## config.mk

```make
export PLATFORM = ihp-sg13g2
export DESIGN_NAME = kmeans_sequencer
export DESIGN_NICKNAME = d
export VERILOG_FILES = /design/src/rtl/kmeans_pkg.sv /design/src/rtl/kmeans_argmin.sv /design/src/rtl/kmeans_sequencer.sv
export SDC_FILE = /design/constraint.sdc
export NUM_CORES = 1
export LEC_CHECK = 0
export BUFFER_PORTS_ARGS = -buffer_cell sg13g2_buf_2
export CORE_ASPECT_RATIO = 1.4
export CORE_UTILIZATION = 38
export DETAILED_ROUTE_END_ITERATION = 10
export SLEW_MARGIN = 10
export SYNTH_ARGS = -nofsm -noshare
export SYNTH_HDL_FRONTEND = slang
export SYNTH_SLANG_ARGS = --single-unit
```

## constraint.sdc

```tcl
create_clock -name clk -period 6.07 [get_ports clk]
set_input_delay 1.821 -clock clk [delete_from_list [all_inputs] [get_ports clk]]
set_output_delay 1.821 -clock clk [all_outputs]
set_load 0.01 [all_outputs]
```

## src/rtl/kmeans_pkg.sv

```systemverilog
// Shared definitions for the k-means sequencer: data widths, per-core control bit
// positions and the sequencer state encoding.
package kmeans_pkg;

  localparam int PIX_W  = 24;
  localparam int DIST_W = 10;

  // Per-core control field, packed as {enable,compareOnly,isClosest,updateMean,allMeansStable}
  localparam int CTRL_W         = 5;
  localparam int CTRL_ALLSTABLE = 0;
  localparam int CTRL_UPDATE    = 1;
  localparam int CTRL_CLOSEST   = 2;
  localparam int CTRL_CMPONLY   = 3;
  localparam int CTRL_EN        = 4;

  typedef enum logic [2:0] {
    S_IDLE,
    S_FETCH,
    S_ISSUE,
    S_COMPARE,
    S_ACCUM,
    S_UPDATE,
    S_CHECK,
    S_DONE
  } seq_state_e;

  // Keeps the address bus at least one bit wide for single-pixel frames.
  function automatic int addr_width(input int npix);
    return (npix > 1) ? $clog2(npix) : 1;
  endfunction

endpackage

```

## src/rtl/kmeans_argmin.sv

```systemverilog
// Combinational argmin over K unsigned distances; the lowest index wins on ties.
module kmeans_argmin #(
  parameter int K      = 4,
  parameter int DIST_W = 10,
  parameter int IDX_W  = $clog2(K)
) (
  input  logic [K*DIST_W-1:0] distance,
  output logic [IDX_W-1:0]    index
);

  logic [DIST_W-1:0] best;

  always_comb begin
    best  = distance[0 +: DIST_W];
    index = '0;
    // Strict less-than keeps the earlier (lower) index when distances are equal.
    for (int i = 1; i < K; i++) begin
      if (distance[i*DIST_W +: DIST_W] < best) begin
        best  = distance[i*DIST_W +: DIST_W];
        index = IDX_W'(i);
      end
    end
  end

endmodule

```

## src/rtl/kmeans_sequencer.sv

```systemverilog
// Streams a frame to K k-means cores, labels each pixel with the nearest core and
// iterates mean updates until every core reports stable or the pass limit is reached.
module kmeans_sequencer #(
  parameter int  K        = 4,
  parameter int  PIX_W    = kmeans_pkg::PIX_W,
  parameter int  DIST_W   = kmeans_pkg::DIST_W,
  parameter int  NPIX     = 4096,
  parameter int  MAX_ITER = 16,
  localparam int AW       = kmeans_pkg::addr_width(NPIX),
  localparam int IW       = $clog2(MAX_ITER + 1),
  localparam int LW       = $clog2(K),
  localparam int CW       = kmeans_pkg::CTRL_W
) (
  input  logic                clk,
  input  logic                reset,
  input  logic                start,
  output logic [AW-1:0]       pixel_addr,
  input  logic [PIX_W-1:0]    pixel_rdata,
  output logic [PIX_W-1:0]    pixelOut,
  input  logic [K*DIST_W-1:0] core_distance,
  input  logic [K-1:0]        core_busy,
  input  logic [K-1:0]        core_stable,
  output logic [K*CW-1:0]     core_control,
  output logic [LW-1:0]       label_out,
  output logic                label_valid,
  output logic                label_final,
  output logic [IW-1:0]       iter_count,
  output logic                busy,
  output logic                done
);

  import kmeans_pkg::*;

  seq_state_e       state, state_nxt;
  logic [AW-1:0]    addr;
  logic [IW-1:0]    iter;
  logic [IW-1:0]    iter_inc;
  logic [K-1:0]     stable_q;
  logic [PIX_W-1:0] pix_q;
  logic [LW-1:0]    winner;
  logic             last_pix;
  logic             finish_now;

  kmeans_argmin #(
    .K      (K),
    .DIST_W (DIST_W),
    .IDX_W  (LW)
  ) u_argmin (
    .distance (core_distance),
    .index    (winner)
  );

  assign last_pix   = (addr == AW'(NPIX - 1));
  assign iter_inc   = (iter == IW'(MAX_ITER)) ? iter : iter + 1'b1;
  assign finish_now = (&stable_q) || (iter_inc == IW'(MAX_ITER));

  // NOTE: sequential state uses non-blocking assignments so every register samples
  // pre-edge values regardless of process evaluation order.
  always_ff @(posedge clk) begin
    if (!reset) begin
      state    <= S_IDLE;
      addr     <= '0;
      iter     <= '0;
      stable_q <= '0;
      pix_q    <= '0;
    end else begin
      state <= state_nxt;
      unique case (state)
        S_IDLE: if (start) begin
          addr     <= '0;
          iter     <= '0;
          stable_q <= '0;
        end
        S_ISSUE:  pix_q <= pixel_rdata;
        S_ACCUM:  if (!last_pix) addr <= addr + 1'b1;
        S_UPDATE: if (!(|core_busy)) stable_q <= core_stable;
        S_CHECK: begin
          iter <= iter_inc;
          addr <= '0;
        end
        default: ;
      endcase
    end
  end

  always_comb begin
    // NOTE: every output of this block gets a default first so no path infers a latch.
    state_nxt    = state;
    core_control = '0;
    label_out    = '0;
    label_valid  = 1'b0;
    label_final  = 1'b0;
    busy         = (state != S_IDLE);
    done         = 1'b0;

    unique case (state)
      S_IDLE:    if (start) state_nxt = S_FETCH;
      S_FETCH:   state_nxt = S_ISSUE;
      S_ISSUE:   state_nxt = S_COMPARE;
      S_COMPARE: begin
        state_nxt   = S_ACCUM;
        label_out   = winner;
        label_valid = 1'b1;
        label_final = (iter == IW'(MAX_ITER - 1));
      end
      S_ACCUM:   state_nxt = last_pix ? S_UPDATE : S_FETCH;
      S_UPDATE:  if (!(|core_busy)) state_nxt = S_CHECK;
      S_CHECK:   state_nxt = finish_now ? S_DONE : S_FETCH;
      S_DONE: begin
        state_nxt = S_IDLE;
        done      = 1'b1;
      end
      default:   state_nxt = S_IDLE;
    endcase

    for (int i = 0; i < K; i++) begin
      core_control[i*CW + CTRL_EN]        = busy;
      core_control[i*CW + CTRL_CMPONLY]   = 1'b0;
      core_control[i*CW + CTRL_CLOSEST]   = (state == S_COMPARE) && (winner == LW'(i));
      core_control[i*CW + CTRL_UPDATE]    = (state == S_COMPARE) && last_pix;
      core_control[i*CW + CTRL_ALLSTABLE] = (state == S_DONE);
    end
  end

  assign pixel_addr = addr;
  assign pixelOut   = pix_q;
  assign iter_count = iter;

endmodule
```

==> results of run 1 <==
-- power by group --
part / internal [mW] / switching, mW / total, mW
combinational: 0.0699 / 0.0958 / 0.166
clock: 0.109 / 0.0755 / 0.185
sequential: 0.443 / 0.00378 / 0.446
-- registers in the layout (all words and copies together), names as in the netlist --
| signal | flops |
|---|---|
| pixel_addr | 12 |
| stable_q | 4 |
| state | 3 |
| pixelOut | 24 |
| iter_count | 5 |
-- final timing paths --
kind                                endpoint  cells after the start                        from
setup / recovery                label_out[1]                     14           core_distance[19]
setup reg to reg  pixel_addr[6]$_SDFFE_PN0P_                     11  pixel_addr[2]$_SDFFE_PN0P_
hold / removal      pixelOut[2]$_SDFFE_PN0P_                      2    pixelOut[2]$_SDFFE_PN0P_
hold reg to reg     pixelOut[2]$_SDFFE_PN0P_                      2    pixelOut[2]$_SDFFE_PN0P_
-- metal layers --
layer   track usage  wire length, um  up-vias
Metal2        0.214             9200     1917
Metal3        0.117             7210      155
Metal4            0              796        0
Metal5            0                0        -
Metal1            -                -     2179
-- critical path: stages --
cell	delay, ns
buf_2	0.07
or2_1	0.11
a221oi_1	0.21
a21o_1	0.26
buf_1	0.16
buf_1	0.17
nor4_1	0.09
nor4_2	0.18
a221oi_1	0.16
a221oi_1	0.25
a21oi_2	0.12
nor4_1	0.21
a221oi_1	0.16
buf_2	0.13
-- logic make-up after synthesis --
| kind of cell | synth area share |
|---|---|
| AO/OA/AOI/OAI | 0.216 |
| XOR/XNOR | 0.0150 |
| buffers and inverters | 0.0853 |
| flip-flops | 0.347 |
| multiplexers | 0.0134 |
| other | 0.00214 |
| AND/OR/NAND/NOR | 0.321 |
-- through the flow --
stage,setup WS [ns],utilization,cell area (sq um)
floorplan,0.751,-,7150
global placement,0.132,0.470,8190
detailed placement,0.0887,0.470,8190
finish,0.145,0.486,8460
CTS,0.0901,0.482,8400
global route,-0.0371,0.486,8460
-- layout make-up --
type / count / area, sq um
tie cells: 52 / 377
flip-flops and latches: 48 / 2350
clock buffers: 9 / 212
multi-input cells: 399 / 3840
repair buffers: 170 / 1490
inverters: 34 / 187
fillers: 1094 / 8950
-- layout by cell type (no fill, tap or decap), types with 18 or more instances in the layout --
cell	count
buf_2	141
nand2_1	58
a21oi_1	58
dfrbpq_1	48
tiehi	48
nor2_1	44
o21ai_1	42
nand2b_1	34
inv_1	33
buf_1	29
nand3_1	25
a22oi_1	18
==> results.sh, run 1 <==
export IMPL_synth_area_leaders="dfrbpq_1 (35%), a21oi_1 (7.8%), nand2_1 (6.2%)"
export IMPL_grt_ovfl_total=0
export IMPL_fmax_mhz=169
export IMPL_powerDensity_nw_per_um2=94.3
export IMPL_min_period_ns=5.92
export IMPL_ant_nets=0
export IMPL_grt_antenna_before_repair=0
export IMPL_status="finished clean"
export IMPL_grt_pass1_wl_um=26000
export IMPL_post_route_period_util=0.976
export IMPL_setup_worst_path_class="input pin to output port"
export IMPL_die_h_um=193
export IMPL_routabilityCongestion=0.572
export IMPL_avgSynthCellArea_sq_um=12.9
export IMPL_grt_pass1_vias=4038
export IMPL_yosysTopAreaCellShare=0.347
export IMPL_slew_headroom=0.855
export IMPL_crit_required_ns=4.25
export IMPL_vias=4251
export IMPL_dieArea_sq_um=28600
export IMPL_synth_commonest_cells="a21oi_1 (58), nand2_1 (58), dfrbpq_1 (48)"
export IMPL_clock_sinks=48
export IMPL_drt_vias_per_instance=5.97
export IMPL_clk_pin_slew_ns=0.03
export IMPL_tightest_slew_ns=0.363
export IMPL_grt_max_degree=9
export IMPL_synth_cell_types=42
export IMPL_maxCapViolations=0
export IMPL_netlist_instances=525
export IMPL_slew_viol_final=0
export IMPL_yosysTopAreaCell="dfrbpq_1"
export IMPL_start_kind="input pin"
export IMPL_drive_above_1_share=0.229
export IMPL_taps=0
export IMPL_arrival_ns=4.10
export IMPL_ys_flop_type="dfrbpq_1"
export IMPL_clk_latency_ns=0.17
export IMPL_ir_drop_v=0.000869
export IMPL_start_util=0.390
export IMPL_die_w_um=148
export IMPL_p_leak_nw=589
export IMPL_worst_path_max_fanout=8
export IMPL_hold_viol_final=0
export IMPL_final_setup_tns_ns=0
export IMPL_grt_use_total=0.0798
export IMPL_ys_ff_latch=48
export IMPL_wl_per_cell_um=24.2
export IMPL_rows=41
export IMPL_place_inst=696
export IMPL_cts_buffer_depth=2
export IMPL_r2r_slack_ns=4.13
export IMPL_root_buffer="buf_8"
export IMPL_ys_seq_area_frac=0.347
export IMPL_yosysWarningCount=1
export IMPL_cts_tree="built"
export IMPL_drt_wl_total_um=17200
export IMPL_total_power_mw=0.797
export IMPL_syn2layout_area_growth_pct=24.7
export IMPL_fin_nets=789
export IMPL_fin_skew_ns=0.00276
export IMPL_h_tree_depth=3
export IMPL_drcViolationCount=0
export IMPL_hp_class="flop to flop"
export IMPL_netlist_area_sq_um=6780
export IMPL_hold_buffers=0
export IMPL_ioPinCount=142
export IMPL_setup_violations=0
export IMPL_cts_buffers=9
export IMPL_io_buffers=137
export IMPL_instances_no_fill=712
export IMPL_holdWs_ns=0.303
export IMPL_core_sq_um=17400
export IMPL_end_kind="output port"
export IMPL_drv_fanout=0
export IMPL_drt_pass1_iter_count=4
export IMPL_postCtsSetupRepairBufs=0
export IMPL_antenna_cells=0
export IMPL_ctsResizeCount=0
export IMPL_dp_hpwl_um=14600
export IMPL_drt_initial_drc_count=283
No activity file was read; power rests on OpenSTA's default activity.
==> run 2: changes to the inputs <==
--- a/config.mk
+++ b/config.mk
@@ -9,6 +9,7 @@
 export CORE_ASPECT_RATIO = 1.4
 export CORE_UTILIZATION = 38
 export DETAILED_ROUTE_END_ITERATION = 10
+export PLACE_DENSITY_LB_ADDON = 0.1
 export SLEW_MARGIN = 10
 export SYNTH_ARGS = -nofsm -noshare
 export SYNTH_HDL_FRONTEND = slang
==> run 2 against run 1 <==
Compared with the run above:
- non-clock buffer count shrank 5
- setup slack improved by 0.034 ns
- via count shrank 3.9%
- combinational power decreased by 2%
- clock skew up 0.00065 ns
- design area shrank 0.43%
- total power is 0.28% lower
- sequential power barely moved
- wire length is 0.49% higher
==> results.sh, run 2 (synthesis gave the netlist of run 1 again) <==
export IMPL_die_h_um=193
export IMPL_status="finished clean"
export IMPL_fin_nets=784
export IMPL_finalWorstSetupSlack_ns=0.180
export IMPL_h_tree_depth=3
export IMPL_fin_skew_ns=0.00340
export IMPL_clk_pin_slew_ns=0.03
export IMPL_rows=41
export IMPL_worstHoldEndpoint="pixelOut[17]$_SDFFE_PN0P_"
export IMPL_min_path_cells=2
export IMPL_drt_wl_total_um=17300
export IMPL_maxCapViolations=0
export IMPL_grt_use_total=0.0816
export IMPL_start_util=0.390
export IMPL_clock_sinks=48
export IMPL_drt_initial_drc_count=278
export IMPL_cts_buffer_depth=2
export IMPL_core_sq_um=17400
export IMPL_hold_viol_final=0
export IMPL_ioPinCount=142
export IMPL_powerDensity_nw_per_um2=94.4
export IMPL_setup_violations=0
export IMPL_cp_slowest_cell="a221oi_1"
export IMPL_drcViolationCount=0
export IMPL_worst_path_max_fanout=7
export IMPL_min_period_ns=5.89
export IMPL_post_place_ws_ns=0.0199
export IMPL_antenna_cells=0
export IMPL_post_route_period_util=0.970
export IMPL_grt_pass1_vias=4143
export IMPL_p_leak_nw=580
export IMPL_r2r_slack_ns=4.16
export IMPL_cpPeakStageDelay_ns=0.38
export IMPL_total_power_mw=0.795
export IMPL_dieArea_sq_um=28600
export IMPL_drt_pass1_iter_count=4
export IMPL_drive_above_1_share=0.229
export IMPL_io_buffers=137
export IMPL_path_buf_inv=2
export IMPL_syn2layout_area_growth_pct=24.1
export IMPL_ant_nets=0
export IMPL_clk_latency_ns=0.18
export IMPL_arrival_ns=4.07
export IMPL_slew_headroom=0.842
export IMPL_wl_per_cell_um=24.5
export IMPL_grt_antenna_before_repair=0
export IMPL_grt_max_degree=9
export IMPL_crit_chain="buf_2, or2_1, a221oi_1, and2_2, nor2b_2, or4_2, nand3_1, o21ai_1, nor2_2, a221oi_1, a221oi_1, buf_2"
export IMPL_largest_reg_flops=24
export IMPL_die_w_um=148
export IMPL_setup_worst_path_class="input pin to output port"
export IMPL_timing_rr_start="pixel_addr[0]$_SDFFE_PN0P_"
export IMPL_critical_path_top_delay_family="compound AO/OA/AOI/OAI gates"
export IMPL_r2r_cells=11
export IMPL_min_from="pixelOut[17]$_SDFFE_PN0P_"
export IMPL_end_kind="output port"
export IMPL_grt_setup_unrepaired="no"
export IMPL_grt_ovfl_total=0
export IMPL_cts_tree="built"
export IMPL_slew_viol_final=0
export IMPL_layout_commonest_cell="buf_2"
export IMPL_fmax_mhz=170
export IMPL_drt_vias_per_instance=5.78
export IMPL_crit_required_ns=4.25
export IMPL_tightest_slew_ns=0.395
export IMPL_final_setup_tns_ns=0
export IMPL_root_buffer="buf_8"
export IMPL_cts_buffers=9
export IMPL_taps=0
export IMPL_drv_fanout=0
export IMPL_holdWs_ns=0.303
export IMPL_start_kind="input pin"
export IMPL_layout_common_cells="buf_2 (139), nand2_1 (58), a21oi_1 (58)"
export IMPL_cp_common_cell="a221oi_1"
export IMPL_vias=4087
export IMPL_routabilityCongestion=0.544
export IMPL_hp_class="flop to flop"
export IMPL_ir_drop_v=0.00294
export IMPL_grt_pass1_wl_um=26500
export IMPL_r2r_end="pixel_addr[6]$_SDFFE_PN0P_"
export IMPL_dp_hpwl_um=14600
run 2: cell count changes in the layout (fill, tap and decap cells not counted):
cell	change
buf_1	-3
nor2_2	+1
buf_2	-2
nor2_1	-1
run 2: per-stage QoR:
| stage | util | std cells | area (sq um) |
|---|---|---|---|
| 2_1_floorplan | - | 575 | 7150 |
| 3_3_place_gp | 0.470 | 696 | 8180 |
| 3_5_place_dp | 0.470 | 696 | 8180 |
| 4_1_cts | 0.482 | 705 | 8400 |
| 5_1_grt | 0.484 | 707 | 8420 |
| 6_report | 0.484 | 707 | 8420 |
run 2: worst max path at each step:
| stage | startpoint | endpoint | slack (ns) | depth (start not counted) |
|---|---|---|---|---|
| after floorplan | core_distance[19] | core_control[12] | 0.75 | 14 |
| after global placement | core_distance[0] | core_control[7] | 0.1 | 15 |
| after detailed placement | core_distance[0] | core_control[2] | 0.02 | 15 |
| after CTS | core_distance[0] | core_control[2] | 0.01 | 15 |
| after global routing | core_distance[19] | core_control[7] | 0.02 | 13 |
| final | core_distance[19] | label_out[1] | 0.18 | 12 |
run 2: repair_timing:
item,4_1_cts,5_1_grt
hold buffers,0,0
resized for setup,0,2
setup endpoints to repair,0,6
setup buffers,0,2
run 2: area by class of cell:
class / count / area (sq um)
fill: 1154 / 8990
multi-input combinational: 399 / 3840
sequential: 48 / 2350
timing repair buffer: 165 / 1450
tie: 52 / 377
clock buffer: 9 / 212
inverter: 34 / 187
run 2: per-layer routing:
metal	global-route usage	wire length (um)	up-vias
Metal1	-	-	2163
Metal2	0.223	9650	1801
Metal3	0.114	6900	121
Metal4	0.00324	737	2
Metal5	0	2	-
run 2: worst min-delay path, delay by kind of cell (launching register included):
family	cells	cell delay [ns]
DFF	1	0.17
and+or+nand+nor	1	0.04
AOI/OAI and AO/OA	1	0.05
run 2: where the power goes:
group	switching, mW	internal, mW
Clock	0.0774	0.109
Sequential	0.00379	0.443
Combinational	0.0937	0.0680
Total	0.175	0.619
